<file path="config.mk">
export PLATFORM = asap7
export DESIGN_NAME = alu_arbiter_flat
export DESIGN_NICKNAME = d
export VERILOG_FILES = /design/src/rtl/alu_arbiter_if.sv /design/src/rtl/alu_arbiter.sv /design/src/flat_wrapper.sv
export SDC_FILE = /design/constraint.sdc
export NUM_CORES = 1
export LEC_CHECK = 0
export ABC_AREA = 1
export BUFFER_PORTS_ARGS = -buffer_cell BUFx4_ASAP7_75t_R
export CORE_MARGIN = 2
export CORE_UTILIZATION = 41
export CORNER = WC
export DETAILED_ROUTE_END_ITERATION = 12
export GPL_ROUTABILITY_DRIVEN = 1
export HOLD_SLACK_MARGIN = 10.0
export PLACE_DENSITY = 0.81
export SLEW_MARGIN = 10
export SYNTH_ARGS = -nofsm -noshare
export SYNTH_HDL_FRONTEND = slang
export SYNTH_SLANG_ARGS = --single-unit
</file>
<file path="constraint.sdc">
# times in ps, capacitances in fF
create_clock -name CLK -period 980 [get_ports CLK]
set_input_delay 196 -clock CLK [delete_from_list [all_inputs] [get_ports CLK]]
set_output_delay 196 -clock CLK [all_outputs]
set_load 10 [all_outputs]
</file>
<file path="src/rtl/alu_arbiter_if.sv">
// alu_arbiter_if: client request/response and ALU-side bundle for alu_arbiter.
// The arbiter connects through the slave modport; the environment (clients
// plus the shared ALU) connects through the master modport.
interface alu_arbiter_if #(
    parameter int WORD_W = 32
) ();
    // client 0
    logic              req0_valid;
    logic              req0_ready;
    logic [3:0]        req0_op;
    logic [WORD_W-1:0] req0_a;
    logic [WORD_W-1:0] req0_b;
    logic              rsp0_valid;
    logic              rsp0_ack;
    // client 1
    logic              req1_valid;
    logic              req1_ready;
    logic [3:0]        req1_op;
    logic [WORD_W-1:0] req1_a;
    logic [WORD_W-1:0] req1_b;
    logic              rsp1_valid;
    logic              rsp1_ack;
    // shared response data
    logic [WORD_W-1:0] rsp_result;
    logic              rsp_negative;
    logic              rsp_zero;
    logic              rsp_overflow;
    // ALU side
    logic [3:0]        alu_op;
    logic [WORD_W-1:0] alu_port_a;
    logic [WORD_W-1:0] alu_port_b;
    logic [WORD_W-1:0] alu_result;
    logic              alu_negative;
    logic              alu_zero;
    logic              alu_overflow;

    modport slave (
        input  req0_valid, req0_op, req0_a, req0_b, rsp0_ack,
        input  req1_valid, req1_op, req1_a, req1_b, rsp1_ack,
        output req0_ready, rsp0_valid, req1_ready, rsp1_valid,
        output rsp_result, rsp_negative, rsp_zero, rsp_overflow,
        output alu_op, alu_port_a, alu_port_b,
        input  alu_result, alu_negative, alu_zero, alu_overflow
    );

    modport master (
        output req0_valid, req0_op, req0_a, req0_b, rsp0_ack,
        output req1_valid, req1_op, req1_a, req1_b, rsp1_ack,
        input  req0_ready, rsp0_valid, req1_ready, rsp1_valid,
        input  rsp_result, rsp_negative, rsp_zero, rsp_overflow,
        input  alu_op, alu_port_a, alu_port_b,
        output alu_result, alu_negative, alu_zero, alu_overflow
    );
endinterface

</file>
<file path="src/rtl/alu_arbiter.sv">
// alu_arbiter: two-client arbiter/sequencer in front of the shared ALU.
// IDLE grants one request (round-robin on ties), EXEC drives the captured
// operation into the combinational ALU for one cycle, RESP holds the
// registered result/flags until the owning client acknowledges.
// Optional build macro: ALU_ARB_FIXED_PRI_EN -- client 0 always wins ties
// (last_grant is still tracked but no longer steers arbitration).
module alu_arbiter #(
    parameter int WORD_W = 32
) (
    input  logic         CLK,
    input  logic         nRST,
    alu_arbiter_if.slave bus
);

    typedef enum logic [1:0] {
        ST_IDLE = 2'b00,
        ST_EXEC = 2'b01,
        ST_RESP = 2'b10
    } state_t;

    state_t            state_r;
    state_t            state_s;
    logic              last_grant_r;
    logic              owner_r;
    logic              grant0_s;
    logic              grant1_s;
    logic              accept0_s;
    logic              accept1_s;
    logic              accept_s;
    logic              owner_ack_s;
    logic [3:0]        alu_op_r;
    logic [WORD_W-1:0] alu_a_r;
    logic [WORD_W-1:0] alu_b_r;
    logic [WORD_W-1:0] rsp_result_r;
    logic              rsp_negative_r;
    logic              rsp_zero_r;
    logic              rsp_overflow_r;
    logic              rsp0_valid_r;
    logic              rsp1_valid_r;

    // Index of the client that wins when both request at once.
    function automatic logic tie_winner(input logic last_grant);
`ifdef ALU_ARB_FIXED_PRI_EN
        tie_winner = 1'b0 & last_grant;
`else
        tie_winner = ~last_grant;
`endif
    endfunction

    // Grant decode: only in IDLE, one client at most.
    always_comb begin
        grant0_s = 1'b0;
        grant1_s = 1'b0;
        if (state_r == ST_IDLE) begin
            case ({bus.req1_valid, bus.req0_valid})
                2'b01: grant0_s = 1'b1;
                2'b10: grant1_s = 1'b1;
                2'b11: begin
                    if (tie_winner(last_grant_r)) begin
                        grant1_s = 1'b1;
                    end else begin
                        grant0_s = 1'b1;
                    end
                end
                default: begin
                    grant0_s = 1'b0;
                    grant1_s = 1'b0;
                end
            endcase
        end else begin
            grant0_s = 1'b0;
            grant1_s = 1'b0;
        end
    end

    assign accept0_s   = bus.req0_valid & grant0_s;
    assign accept1_s   = bus.req1_valid & grant1_s;
    assign accept_s    = accept0_s | accept1_s;
    // Only the owner's acknowledge counts; the other client's is ignored.
    assign owner_ack_s = owner_r ? bus.rsp1_ack : bus.rsp0_ack;

    // Next-state logic for the IDLE -> EXEC -> RESP sequence.
    always_comb begin
        state_s = state_r;
        case (state_r)
            ST_IDLE: begin
                if (accept_s) begin
                    state_s = ST_EXEC;
                end else begin
                    state_s = ST_IDLE;
                end
            end
            ST_EXEC: state_s = ST_RESP;
            ST_RESP: begin
                if (owner_ack_s) begin
                    state_s = ST_IDLE;
                end else begin
                    state_s = ST_RESP;
                end
            end
            default: state_s = ST_IDLE;
        endcase
    end

    // State register; reset discards any in-flight operation.
    always_ff @(posedge CLK or negedge nRST) begin
        if (!nRST) begin
            state_r <= ST_IDLE;
        end else begin
            state_r <= state_s;
        end
    end

    // Owner and round-robin history, updated on every acceptance.
    always_ff @(posedge CLK or negedge nRST) begin
        if (!nRST) begin
            owner_r      <= 1'b0;
            last_grant_r <= 1'b1;
        end else if (accept_s) begin
            owner_r      <= accept1_s;
            last_grant_r <= accept1_s;
        end else begin
            owner_r      <= owner_r;
            last_grant_r <= last_grant_r;
        end
    end

    // ALU input registers: loaded on acceptance, otherwise hold the last op.
    always_ff @(posedge CLK or negedge nRST) begin
        if (!nRST) begin
            alu_op_r <= 4'd0;
            alu_a_r  <= '0;
            alu_b_r  <= '0;
        end else if (accept1_s) begin
            alu_op_r <= bus.req1_op;
            alu_a_r  <= bus.req1_a;
            alu_b_r  <= bus.req1_b;
        end else if (accept0_s) begin
            alu_op_r <= bus.req0_op;
            alu_a_r  <= bus.req0_a;
            alu_b_r  <= bus.req0_b;
        end else begin
            alu_op_r <= alu_op_r;
            alu_a_r  <= alu_a_r;
            alu_b_r  <= alu_b_r;
        end
    end

    // Response data: captured from the ALU at the end of EXEC, then frozen.
    always_ff @(posedge CLK or negedge nRST) begin
        if (!nRST) begin
            rsp_result_r   <= '0;
            rsp_negative_r <= 1'b0;
            rsp_zero_r     <= 1'b0;
            rsp_overflow_r <= 1'b0;
        end else if (state_r == ST_EXEC) begin
            rsp_result_r   <= bus.alu_result;
            rsp_negative_r <= bus.alu_negative;
            rsp_zero_r     <= bus.alu_zero;
            rsp_overflow_r <= bus.alu_overflow;
        end else begin
            rsp_result_r   <= rsp_result_r;
            rsp_negative_r <= rsp_negative_r;
            rsp_zero_r     <= rsp_zero_r;
            rsp_overflow_r <= rsp_overflow_r;
        end
    end

    // Per-client response valid: set for the owner leaving EXEC, cleared on its ack.
    always_ff @(posedge CLK or negedge nRST) begin
        if (!nRST) begin
            rsp0_valid_r <= 1'b0;
            rsp1_valid_r <= 1'b0;
        end else if (state_r == ST_EXEC) begin
            rsp0_valid_r <= ~owner_r;
            rsp1_valid_r <= owner_r;
        end else if ((state_r == ST_RESP) && owner_ack_s) begin
            rsp0_valid_r <= 1'b0;
            rsp1_valid_r <= 1'b0;
        end else begin
            rsp0_valid_r <= rsp0_valid_r;
            rsp1_valid_r <= rsp1_valid_r;
        end
    end

    assign bus.req0_ready   = grant0_s;
    assign bus.req1_ready   = grant1_s;
    assign bus.rsp0_valid   = rsp0_valid_r;
    assign bus.rsp1_valid   = rsp1_valid_r;
    assign bus.rsp_result   = rsp_result_r;
    assign bus.rsp_negative = rsp_negative_r;
    assign bus.rsp_zero     = rsp_zero_r;
    assign bus.rsp_overflow = rsp_overflow_r;
    assign bus.alu_op       = alu_op_r;
    assign bus.alu_port_a   = alu_a_r;
    assign bus.alu_port_b   = alu_b_r;

endmodule
</file>
<file path="src/flat_wrapper.sv">
// flat-port wrapper written by rule: the top's interface ports become plain ports
module alu_arbiter_flat 
#(
    parameter int WORD_W = 32
)
  (CLK, nRST, bus_req0_valid, bus_req0_op, bus_req0_a, bus_req0_b, bus_rsp0_ack, bus_req1_valid, bus_req1_op, bus_req1_a, bus_req1_b, bus_rsp1_ack, bus_req0_ready, bus_rsp0_valid, bus_req1_ready, bus_rsp1_valid, bus_rsp_result, bus_rsp_negative, bus_rsp_zero, bus_rsp_overflow, bus_alu_op, bus_alu_port_a, bus_alu_port_b, bus_alu_result, bus_alu_negative, bus_alu_zero, bus_alu_overflow);
  alu_arbiter_if #(.WORD_W(WORD_W)) bus_i ();
  input  logic CLK;
  input  logic nRST;
  input wire logic [$bits(bus_i.req0_valid)-1:0] bus_req0_valid;
  input wire logic [$bits(bus_i.req0_op)-1:0] bus_req0_op;
  input wire logic [$bits(bus_i.req0_a)-1:0] bus_req0_a;
  input wire logic [$bits(bus_i.req0_b)-1:0] bus_req0_b;
  input wire logic [$bits(bus_i.rsp0_ack)-1:0] bus_rsp0_ack;
  input wire logic [$bits(bus_i.req1_valid)-1:0] bus_req1_valid;
  input wire logic [$bits(bus_i.req1_op)-1:0] bus_req1_op;
  input wire logic [$bits(bus_i.req1_a)-1:0] bus_req1_a;
  input wire logic [$bits(bus_i.req1_b)-1:0] bus_req1_b;
  input wire logic [$bits(bus_i.rsp1_ack)-1:0] bus_rsp1_ack;
  output wire logic [$bits(bus_i.req0_ready)-1:0] bus_req0_ready;
  output wire logic [$bits(bus_i.rsp0_valid)-1:0] bus_rsp0_valid;
  output wire logic [$bits(bus_i.req1_ready)-1:0] bus_req1_ready;
  output wire logic [$bits(bus_i.rsp1_valid)-1:0] bus_rsp1_valid;
  output wire logic [$bits(bus_i.rsp_result)-1:0] bus_rsp_result;
  output wire logic [$bits(bus_i.rsp_negative)-1:0] bus_rsp_negative;
  output wire logic [$bits(bus_i.rsp_zero)-1:0] bus_rsp_zero;
  output wire logic [$bits(bus_i.rsp_overflow)-1:0] bus_rsp_overflow;
  output wire logic [$bits(bus_i.alu_op)-1:0] bus_alu_op;
  output wire logic [$bits(bus_i.alu_port_a)-1:0] bus_alu_port_a;
  output wire logic [$bits(bus_i.alu_port_b)-1:0] bus_alu_port_b;
  input wire logic [$bits(bus_i.alu_result)-1:0] bus_alu_result;
  input wire logic [$bits(bus_i.alu_negative)-1:0] bus_alu_negative;
  input wire logic [$bits(bus_i.alu_zero)-1:0] bus_alu_zero;
  input wire logic [$bits(bus_i.alu_overflow)-1:0] bus_alu_overflow;
  assign bus_i.req0_valid = bus_req0_valid;
  assign bus_i.req0_op = bus_req0_op;
  assign bus_i.req0_a = bus_req0_a;
  assign bus_i.req0_b = bus_req0_b;
  assign bus_i.rsp0_ack = bus_rsp0_ack;
  assign bus_i.req1_valid = bus_req1_valid;
  assign bus_i.req1_op = bus_req1_op;
  assign bus_i.req1_a = bus_req1_a;
  assign bus_i.req1_b = bus_req1_b;
  assign bus_i.rsp1_ack = bus_rsp1_ack;
  assign bus_req0_ready = bus_i.req0_ready;
  assign bus_rsp0_valid = bus_i.rsp0_valid;
  assign bus_req1_ready = bus_i.req1_ready;
  assign bus_rsp1_valid = bus_i.rsp1_valid;
  assign bus_rsp_result = bus_i.rsp_result;
  assign bus_rsp_negative = bus_i.rsp_negative;
  assign bus_rsp_zero = bus_i.rsp_zero;
  assign bus_rsp_overflow = bus_i.rsp_overflow;
  assign bus_alu_op = bus_i.alu_op;
  assign bus_alu_port_a = bus_i.alu_port_a;
  assign bus_alu_port_b = bus_i.alu_port_b;
  assign bus_i.alu_result = bus_alu_result;
  assign bus_i.alu_negative = bus_alu_negative;
  assign bus_i.alu_zero = bus_alu_zero;
  assign bus_i.alu_overflow = bus_alu_overflow;
  alu_arbiter #(.WORD_W(WORD_W)) u_core (.CLK(CLK), .nRST(nRST), .bus(bus_i));
endmodule
</file>
==> results of run 1 <==
-- flip-flops by register name, summed over array words and instances, names as in the netlist --
name and count:
u_core.bus.alu_op 4, u_core.bus.alu_port_a 32, u_core.bus.rsp_overflow 1, u_core.owner_r 1
u_core.bus.alu_port_b 32, u_core.bus.rsp_zero 1, u_core.last_grant_r 1, u_core.bus.rsp_result 32
u_core.state_r 2, u_core.bus.rsp1_valid 1, u_core.bus.rsp0_valid 1, u_core.bus.rsp_negative 1
-- metal layers --
layer  part of all wire [%]  routed length (um)  up-vias  track usage (%)
M1                        -                   -     2602                -
M2                       34                 833     3624             17.2
M7                        0                   0        -                0
M6                        0                   0        4                0
M4                       15                 373      187             5.99
M5                       11                 266        4             5.37
M3                       41                1010      508             14.3
-- metrics by stage --
step | power [mW] | util, % | hold slack, ps | cells | setup slack [ps]
floorplan | 0.660 | - | 79.0 | 735 | 274
global placement | 0.798 | 58.6 | 81.7 | 1089 | 255
detailed placement | 0.800 | 58.6 | 84.8 | 1089 | 253
CTS | 0.857 | 59.6 | 84.0 | 1105 | 252
global route | 0.882 | 59.6 | 84.8 | 1105 | 245
finish | 0.852 | 59.6 | 82.2 | 1105 | 259
-- worst min-delay path by stage --
stage	startpoint	endpoint
after global routing	u_core.bus.rsp0_valid	u_core.bus.rsp0_valid
after CTS	u_core.bus.rsp1_valid	u_core.bus.rsp1_valid
after detailed placement	u_core.bus.rsp1_valid	u_core.bus.rsp1_valid
after floorplan	u_core.bus.rsp0_valid	u_core.bus.rsp0_valid
final	u_core.bus.rsp0_valid	u_core.bus.rsp0_valid
after global placement	u_core.bus.rsp0_valid	u_core.bus.rsp0_valid
-- where the power goes --
group | internal (mW) | switching [mW]
clock network | 0.0200 | 0.0380
registers | 0.185 | 0.0234
logic | 0.189 | 0.395
total | 0.394 | 0.456
-- worst reg2reg max path: cells and delay by family, from the launching register on --
kind            cells  stage delay (ps)
simple gates        1               44
compound gates      2               87
buf+inv             2              302
flops               1              137
-- area by class of cell --
cell class,count,share of cell area [%]
Clock inverter,6,0.859
Inverter,112,3.95
Sequential cell,109,33.3
Multi-Input combinational cell,360,30.4
Tie cell,109,3.85
Tap cell,106,2.49
Timing Repair Buffer,293,24.2
Clock buffer,10,0.906
-- cells by family (layout without fill, tap and decap cells) --
family / Yosys count / in the layout / synth area share, %
AOI/OAI and AO/OA: 180 / 180 / 25.0
other: 1 / 109 / 0.0501
DFF: 109 / 109 / 47.3
and+or+nand+nor: 180 / 180 / 18.1
buffers and inverters: 157 / 421 / 9.53
-- placed cells by master, fill, tap and decap left out --
| cell | count |
|---|---|
| INVx1 | 112 |
| AND2x2 | 2 |
| TIEHIx1 | 109 |
| NAND3x1 | 1 |
| AO21x1 | 38 |
| INVx4 | 2 |
| BUFx6f | 2 |
| AOI21x1 | 70 |
| BUFx3 | 2 |
| BUFx4f | 1 |
| OAI21x1 | 4 |
| DFFASRHQNx1 | 109 |
| OAI22x1 | 68 |
| INVx6 | 1 |
| CKINVDCx6p67 | 1 |
| NAND2x1 | 71 |
| INVx5 | 1 |
| BUFx5 | 4 |
| AND4x1 | 1 |
| BUFx2 | 2 |
| CKINVDCx5p33 | 1 |
| NOR2x1 | 105 |
| BUFx10 | 1 |
| BUFx4 | 291 |
==> load_flow_metrics.sql, run 1 <==
INSERT INTO impl_metrics (metric_group, metric, value, unit) VALUES
('synthesis', 'post_synth_main_area_contributors', 'DFFASRHQNx1 47%, OAI22x1 11%, NOR2x1 11%, AOI21x1 9.3%, NAND2x1 7.1%', ''),
('route', 'routed_wl', '2480', 'um'),
('cts', 'cts.sink_count', '109', ''),
('floorplanning', 'design.core.area', '208', 'sq um'),
('grt', 'first_global_vias', '6338', ''),
('cells_and_area', 'layout-drive-gt1-share', '31.1', '%'),
('cells_and_area', 'area.sequential', '41.3', 'sq um'),
('route', 'route.detailed.drc', '0', ''),
('setup_path', 'cpMaxStageDelayCell', 'BUFx6f', ''),
('synthesis', 'synthesis.area_per_instance', '0.139', 'sq um'),
('synthesis', 'yosysMostFrequentCell', 'INVx1', ''),
('sta', 'rsz0062_at_grt', 'no', ''),
('grt', 'grt-ovfl-total', '0', ''),
('cts', 'cts_tree', 'built', ''),
('cts', 'numCtsBuffers', '9', ''),
('power_and_ir_drop', 'leakage', '1200', 'nW'),
('route', 'routed_wirelength_normalized_by_instance_count', '2.25', 'um'),
('setup_path', 'r2r_setup_slack', '381', 'ps'),
('setup_path', 'path_cells', 'BUFx4 -> INVx1 -> OAI21x1 -> BUFx6f -> AND4x1 -> BUFx4', ''),
('cts', 'ctsHoldBuffers', '0', ''),
('floorplanning', 'placement_rows', '53', ''),
('status', 'status', 'complete, no violations', ''),
('cells_and_area', 'area_delta_synth_final', '41.8', '%'),
('sta', 'slew_viol_final', '0', ''),
('synthesis', 'yosys_most_used_dff', 'DFFASRHQNx1', ''),
('hold_path', 'hold_path_class', 'flop to flop', ''),
('setup_path', 'start_kind', 'input pin', ''),
('synthesis', 'synth-warning-count', '1', ''),
('setup_path', 'r2r_cells', '5', ''),
('floorplanning', 'starting_density', '42.0', '%'),
('synthesis', 'synth_commonest_cells', '112 x INVx1, 109 x DFFASRHQNx1, 105 x NOR2x1', ''),
('cts', 'cts.repair_timing.setup_buffer_count', '0', ''),
('setup_path', 'timing.critical_path.required', '784', 'ps'),
('synthesis', 'postSynthCellCount', '627', ''),
('route', 'drt_iter0_drc', '78', ''),
('setup_path', 'timing.critical_path.mode_cell', 'BUFx4', ''),
('setup_path', 'path_delay_family', 'buffers and inverters', ''),
('sta', 'finalClockSkew', '8.00', 'ps'),
('cells_and_area', 'final_layout_fill_cell_count', '1127', ''),
('cts', 'max-clock-path-buffers', '2', ''),
('cells_and_area', 'finalNetCount', '1171', ''),
('grt', 'gr-usage-all-layers', '8.53', '%'),
('setup_path', 'worst_reg2reg_endpoint', 'u_core.bus.alu_port_a[9]', ''),
('route', 'dr_vias', '6929', ''),
('setup_path', 'worst_setup_path_startpoint', 'bus_req0_valid', ''),
('placement', 'place.port_buffers', '283', ''),
('floorplanning', 'dieHeight', '18.6', 'um'),
('route', 'dr_pass1_iterations', '4', ''),
('synthesis', 'synth-seq-area-share', '47.3', '%'),
('cts', 'worst_skew_pair.late_latency', '100', 'ps'),
('placement', 'gpl.final_weighted_congestion', '0.550', ''),
('sta', 'totalNegativeSetupSlack', '0', 'ps'),
('setup_path', 'timing_worst_setup_path_type', 'input pin to output port', ''),
('setup_path', 'critical-path-max-stage-delay', '108', 'ps'),
('sta', 'finalCritPeriodShare', '73.6', '%'),
('setup_path', 'crit_cells', '6', ''),
('cts', 'clk_pin_slew', '51', 'ps'),
('sta', 'worst_slew_margin_rel', '16.3', '%'),
('cells_and_area', 'antenna_cells', '0', ''),
('job', 'drv_cap', '0', ''),
('setup_path', 'highest_fanout_seen_on_the_critical_path', '70', ''),
('floorplanning', 'die_width', '18.6', 'um'),
('sta', 'tightest_slew', '268', 'ps'),
('hold_path', 'whs_path_depth', '1', ''),
('placement', 'dpl-instance-area', '122', 'sq um'),
('synthesis', 'synth_top_cell_by_area', 'DFFASRHQNx1', ''),
('grt', 'grt_start_max_net_pins', '75', ''),
('setup_path', 'timing.critical_path.to', 'bus_req0_ready', ''),
('cts', 'cts.htree.levels', '3', ''),
('floorplanning', 'die_area', '346', 'sq um'),
('grt', 'grt_first_pass_wirelength', '3690', 'um');
Note: power is estimated with default switching activity, not from simulation.
==> run 2: changes to the inputs <==
- ABC_AREA: 1 -> 0
- PLACE_DENSITY: 0.81 -> 0.82
- clock period: 980 -> 688 ps (I/O delays scaled with it)
==> load_flow_metrics.sql, run 2 <==
INSERT INTO impl_metrics (metric_group, metric, value, unit) VALUES
('status', 'status', 'complete, no violations', ''),
('sta', 'finalWorstPathRequiredPeriod', '555', 'ps'),
('synthesis', 'post_synth_instance_area', '83.1', 'sq um'),
('sta', 'rsz0062_at_grt', 'no', ''),
('power_and_ir_drop', 'ir_drop', '2.90', 'mV'),
('route', 'm3WireLength', '962', 'um'),
('floorplanning', 'starting_density', '41.8', '%'),
('placement', 'place.port_buffers', '283', ''),
('synthesis', 'synth-seq-area-share', '49.7', '%'),
('synthesis', 'postSynthCellCount', '564', ''),
('sta', 'worst_slew_margin_rel', '19.1', '%'),
('floorplanning', 'die_width', '18.2', 'um'),
('placement', 'gpl.final_weighted_congestion', '0.579', ''),
('setup_path', 'timing.critical_path.required', '550', 'ps'),
('cells_and_area', 'area_delta_synth_final', '41.0', '%'),
('sta', 'max_clock_freq', '1.80', 'GHz'),
('route', 'm4_routed_wl', '531', 'um'),
('cells_and_area', 'antenna_cells', '0', ''),
('placement', 'hpwlAfterDp', '1940', 'um'),
('cts', 'cts_tree', 'built', ''),
('route', 'dr_pass1_iterations', '4', ''),
('placement', 'place.detailed.instances', '1022', ''),
('job', 'drv_cap', '0', ''),
('route', 'route.detailed.drc', '0', ''),
('cells_and_area', 'layout-drive-gt1-share', '48.5', '%'),
('synthesis', 'synth-warning-count', '1', ''),
('sta', 'tightest_slew', '259', 'ps'),
('synthesis', 'synth_top_area_share', '49.7', '%'),
('floorplanning', 'placement_rows', '52', ''),
('synthesis', 'synthesis.area_per_instance', '0.147', 'sq um'),
('synthesis', 'yosysMostFrequentCell', 'DFFASRHQNx1', ''),
('cts', 'numCtsBuffers', '9', ''),
('route', 'dr_vias', '6935', ''),
('cells_and_area', 'final_common_cell', 'BUFx4', ''),
('power_and_ir_drop', 'leakage', '1160', 'nW'),
('grt', 'gr-usage-all-layers', '8.92', '%'),
('cts', 'cts.htree.levels', '3', ''),
('sta', 'finalClockSkew', '8.14', 'ps'),
('sta', 'final_hold_viol_count', '0', ''),
('route', 'drt_iter0_drc', '254', ''),
('cts', 'clk_pin_slew', '54', 'ps'),
('synthesis', 'synth_top_cell_by_area', 'DFFASRHQNx1', ''),
('floorplanning', 'dieHeight', '18.2', 'um'),
('cts', 'root_buffer', 'BUFx4', ''),
('cts', 'max-clock-path-buffers', '2', ''),
('route', 'detail-route-antenna-nets', '0', ''),
('hold_path', 'hold_path_class', 'input pin to flop', ''),
('synthesis', 'yosys_most_used_dff', 'DFFASRHQNx1', ''),
('cells_and_area', 'mostFrequentLayoutCells', '292 x BUFx4, 109 x DFFASRHQNx1, 109 x TIEHIx1', ''),
('route', 'routed_wl', '2530', 'um'),
('cts', 'ctsHoldBuffers', '0', ''),
('cts', 'cts.sink_count', '109', ''),
('floorplanning', 'design.core.area', '199', 'sq um'),
('setup_path', 'start_kind', 'flop', ''),
('synthesis', 'synthArstFlopShare', '100', '%'),
('cts', 'worst_skew_pair.late_latency', '99', 'ps'),
('cells_and_area', 'finalNetCount', '1106', ''),
('grt', 'grt_first_pass_wirelength', '3690', 'um'),
('sta', 'totalNegativeSetupSlack', '0', 'ps'),
('cts', 'ctsResizeCount', '0', ''),
('sta', 'finalCritPeriodShare', '80.7', '%'),
('synthesis', 'synth_commonest_cells', '109 x DFFASRHQNx1, 108 x INVx1, 66 x AND2x2, 66 x AO221x1, 66 x OA21x2', ''),
('grt', 'grt_start_max_net_pins', '70', ''),
('route', 'wl_m2', '769', 'um'),
('synthesis', 'register_bit_count_reported_by_yosys', '109', ''),
('setup_path', 'timing_worst_setup_path_type', 'flop to output port', ''),
('setup_path', 'endpoint_kind', 'output port', ''),
('cts', 'cts.repair_timing.setup_buffer_count', '0', ''),
('setup_path', 'highest_fanout_seen_on_the_critical_path', '6', ''),
('route', 'via_per_inst', '6.68', ''),
('synthesis', 'yosys.cell_types.count', '25', ''),
('synthesis', 'post_synth_main_area_contributors', 'DFFASRHQNx1 50%, AO221x1 12%, OA21x2 8.1%, AND2x2 6.9%, INVx1 5.7%', ''),
('sta', 'final-setup-viol-count', '0', ''),
('cells_and_area', 'final_cells', '1038', ''),
('power_and_ir_drop', 'p_per_cell_area', '10200', 'nW/um^2'),
('grt', 'grt-ovfl-total', '0', ''),
('sta', 'slew_viol_final', '0', ''),
('setup_path', 'cp.arrival', '418', 'ps'),
('floorplanning', 'die_area', '333', 'sq um'),
('floorplanning', 'floorplan.io_pins', '284', ''),
('route', 'routed_wirelength_normalized_by_instance_count', '2.44', 'um'),
('grt', 'first_global_vias', '6447', '');
==> run 2: cell type report <==
class	count	area, sq um
Clock inverter	6	0.889
Inverter	110	4.86
Multi-Input combinational cell	296	31.4
Tie cell	109	4.77
Clock buffer	10	0.991
Timing Repair Buffer	294	29.9
Sequential cell	109	41.3
Fill cell	993	81.5
Tap cell	104	3.03
==> run 2: path summary, 6_finish.rpt <==
kind / from / to / slack [ps] / cells after the start
worst max-delay path: u_core.state_r[1] / bus_req1_ready / 133 / 4
worst min-delay path: bus_req1_a[14] / u_core.bus.alu_port_a[14] / 71 / 2
worst max register to register: u_core.state_r[1] / u_core.bus.alu_port_a[31] / 203 / 5
worst min register to register: u_core.owner_r / u_core.bus.rsp1_valid / 87 / 1
max in group asynchronous: nRST / u_core.bus.alu_port_b[17] / 437 / 2
min in group asynchronous: nRST / u_core.bus.rsp_result[22] / 77 / 1
==> run 2: cells by family (layout without fill, tap and decap cells) <==
logic type | Yosys count | in the layout | synth area share, %
AOI/OAI and AO/OA | 183 | 183 | 25.5
buffers and inverters | 158 | 420 | 12.4
DFF | 109 | 109 | 49.7
other | 1 | 109 | 0.0526
and+or+nand+nor | 113 | 113 | 12.3
==> run 2: metrics by stage <==
stage                     hold WS [ps]  utilization [%]  instance area (sq um)  setup WS [ps]  power (mW)
after global routing              63.0             59.0                    117            112        1.23
after global placement            94.5             58.0                    115            190        1.11
after CTS                         68.5             59.0                    117            127        1.20
after floorplan                   89.4                -                   87.8            209       0.952
final                             71.3             59.0                    117            133        1.19
after detailed placement          96.6             58.0                    115            190        1.12
==> run 2: power by group <==
part | internal (mW) | switching, mW | leakage, nW
Sequential | 0.264 | 0.0256 | 266
Clock | 0.0251 | 0.0544 | 27.7
Combinational | 0.331 | 0.490 | 862
==> run 2: layer usage <==
metal	track usage, %	share of wire, %	vias up
M1	-	-	2515
M6	0	0	0
M3	14.4	38	676
M5	5.30	11	2
M2	17.9	30	3570
M7	0	0	-
M4	7.32	21	172
==> run 2: critical path: stages, from the launching register on <==
cell	delay [ps]
DFFASRHQNx1	147
NAND2x1	42
AO211x2	47
INVx2	21
BUFx4	60
==> run 3: changes to the inputs <==
- PLACE_DENSITY: 0.82 -> 0.84
- clock period: 688 -> 506 ps (I/O delays scaled with it)
==> load_flow_metrics.sql, run 3 (synthesis results as in run 2) <==
INSERT INTO impl_metrics (metric_group, metric, value, unit) VALUES
('status', 'status', 'complete, no violations', ''),
('sta', 'final_hold_viol_count', '0', ''),
('setup_path', 'worst-path-buf-inv', '2', ''),
('cells_and_area', 'antenna_cells', '0', ''),
('placement', 'dpl-instance-area', '116', 'sq um'),
('cells_and_area', 'mostFrequentLayoutCells', '292 x BUFx4, 109 x DFFASRHQNx1, 109 x TIEHIx1', ''),
('route', 'dr_vias', '7075', ''),
('grt', 'grt-ovfl-total', '0', ''),
('sta', 'finalWorstPathRequiredPeriod', '467', 'ps'),
('cells_and_area', 'final_common_cell', 'BUFx4', ''),
('cts', 'cts.htree.levels', '3', ''),
('cells_and_area', 'layout-drive-gt1-share', '48.9', '%'),
('cells_and_area', 'final_design_area_no_fill', '118', 'sq um'),
('sta', 'tightest_slew', '227', 'ps'),
('cts', 'numCtsBuffers', '9', ''),
('setup_path', 'timing_worst_setup_path_type', 'flop to output port', ''),
('route', 'routed_wl', '2540', 'um'),
('route', 'routed_wirelength_normalized_by_instance_count', '2.43', 'um'),
('cts', 'ctsHoldBuffers', '0', ''),
('setup_path', 'timing.critical_path.required', '405', 'ps'),
('route', 'drt_iter0_drc', '297', ''),
('sta', 'rsz0062_at_grt', 'no', ''),
('floorplanning', 'starting_density', '41.8', '%'),
('floorplanning', 'design.core.area', '199', 'sq um'),
('cts', 'root_buffer', 'BUFx4', ''),
('route', 'm3WireLength', '1020', 'um'),
('job', 'drv_cap', '0', ''),
('placement', 'gpl.final_weighted_congestion', '0.581', ''),
('route', 'route.detailed.drc', '0', ''),
('floorplanning', 'placement_rows', '52', ''),
('setup_path', 'path_cells', 'NAND2x1 -> AO211x2 -> INVx2 -> BUFx4', ''),
('setup_path', 'path_delay_family', 'flip-flops', ''),
('power_and_ir_drop', 'ir_drop', '3.65', 'mV'),
('hold_path', 'hold_path_class', 'input pin to async pin', ''),
('grt', 'grt_first_pass_wirelength', '3710', 'um'),
('route', 'dr_pass1_iterations', '4', ''),
('setup_path', 'highest_fanout_seen_on_the_critical_path', '5', ''),
('floorplanning', 'dieHeight', '18.2', 'um'),
('cts', 'cts_tree', 'built', ''),
('sta', 'slew_viol_final', '0', ''),
('power_and_ir_drop', 'p_total', '1.63', 'mW'),
('route', 'detail-route-antenna-nets', '0', ''),
('placement', 'place.port_buffers', '283', ''),
('sta', 'totalNegativeSetupSlack', '0', 'ps'),
('setup_path', 'critical-path-max-stage-delay', '113', 'ps'),
('sta', 'finalCritPeriodShare', '92.4', '%'),
('sta', 'finalClockSkew', '7.16', 'ps'),
('route', 'wl_m2', '789', 'um'),
('grt', 'first_global_vias', '6444', ''),
('grt', 'gr-usage-all-layers', '8.92', '%'),
('sta', 'worst_slew_margin_rel', '29.1', '%'),
('cts', 'ctsResizeCount', '0', ''),
('setup_path', 'endpoint_kind', 'output port', ''),
('setup_path', 'start_kind', 'flop', ''),
('cts', 'worst_skew_pair.late_latency', '98', 'ps'),
('route', 'via_per_inst', '6.77', ''),
('grt', 'grt_start_max_net_pins', '70', ''),
('cells_and_area', 'area_delta_synth_final', '42.1', '%'),
('floorplanning', 'die_width', '18.2', 'um'),
('setup_path', 'cp.arrival', '366', 'ps'),
('route', 'm4_routed_wl', '478', 'um'),
('cts', 'clk_pin_slew', '52', 'ps'),
('sta', 'max_clock_freq', '2.14', 'GHz'),
('floorplanning', 'floorplan.io_pins', '284', ''),
('power_and_ir_drop', 'leakage', '1170', 'nW'),
('cts', 'cts.sink_count', '109', ''),
('placement', 'hpwlAfterDp', '1960', 'um'),
('floorplanning', 'die_area', '333', 'sq um'),
('setup_path', 'cpMaxStageDelayCell', 'DFFASRHQNx1', ''),
('cts', 'max-clock-path-buffers', '2', ''),
('cells_and_area', 'finalNetCount', '1113', ''),
('sta', 'final-setup-viol-count', '0', ''),
('power_and_ir_drop', 'p_per_cell_area', '13800', 'nW/um^2');
## run 3: cell types whose count changed in the layout (fill, tap and decap cells not counted)
cell	before	now
INVx8	1	0
CKINVDCx6p67	1	0
BUFx6f	1	3
BUFx3	4	5
INVx6	1	0
INVx4	0	1
BUFx2	6	9
CKINVDCx5p33	0	2
BUFx10	0	1
INVx5	2	1
BUFx5	1	2
## run 3: final timing paths
kind / end / from / depth (start not counted) / slack [ps]
min reg2reg: u_core.bus.rsp1_valid / u_core.owner_r / 1 / 97
max in group asynchronous: u_core.bus.alu_port_b[16] / nRST / 2 / 330
min in group CLK: u_core.bus.alu_port_a[9] / bus_req1_a[9] / 2 / 37
max reg2reg: u_core.bus.rsp1_valid / u_core.state_r[1] / 6 / 73
min: u_core.bus.alu_port_a[14] / nRST / 1 / 28
max: bus_req1_ready / u_core.state_r[0] / 4 / 39
## run 3: final cells by class
cell class,count,area (sq um)
clock buffer,11,1.20
clock inverter,5,0.904
fill,1008,80.6
inverter,110,4.86
multi-input combinational,296,31.4
sequential,109,41.3
tap,104,3.03
tie,109,4.77
timing repair buffer,301,30.6
## run 3: routing by layer
layer,vias to the layer above,GRT usage [%],share of wire (%)
M2,3634,18.2,31
M1,2529,-,-
M7,-,0,0
M3,727,15.2,40
M4,185,6.51,19
M6,0,0,0
M5,0,4.82,10
## run 3: what timing repair did
action,in CTS,in global routing
setup buffers,4,0
endpoints found under the hold margin,0,0
endpoints found under the setup margin,1,0
## run 3: through the flow
step / utilization, % / hold WS (ps) / cells / worst slack (ps)
final: 59.4 / 27.7 / 1045 / 38.5
after floorplan: - / 58.4 / 672 / 100
after CTS: 59.4 / 27.8 / 1045 / 32.7
after detailed placement: 58.2 / 98.4 / 1025 / 82.3
after global placement: 58.2 / 97.1 / 1025 / 86.4
after global routing: 59.4 / 24.0 / 1045 / 18.8
## run 3: power by group
part | total (mW) | switching (mW) | internal [mW]
Clock | 0.109 | 0.0704 | 0.0384
Combinational | 1.13 | 0.671 | 0.455
Sequential | 0.391 | 0.0318 | 0.359
Total | 1.63 | 0.773 | 0.852
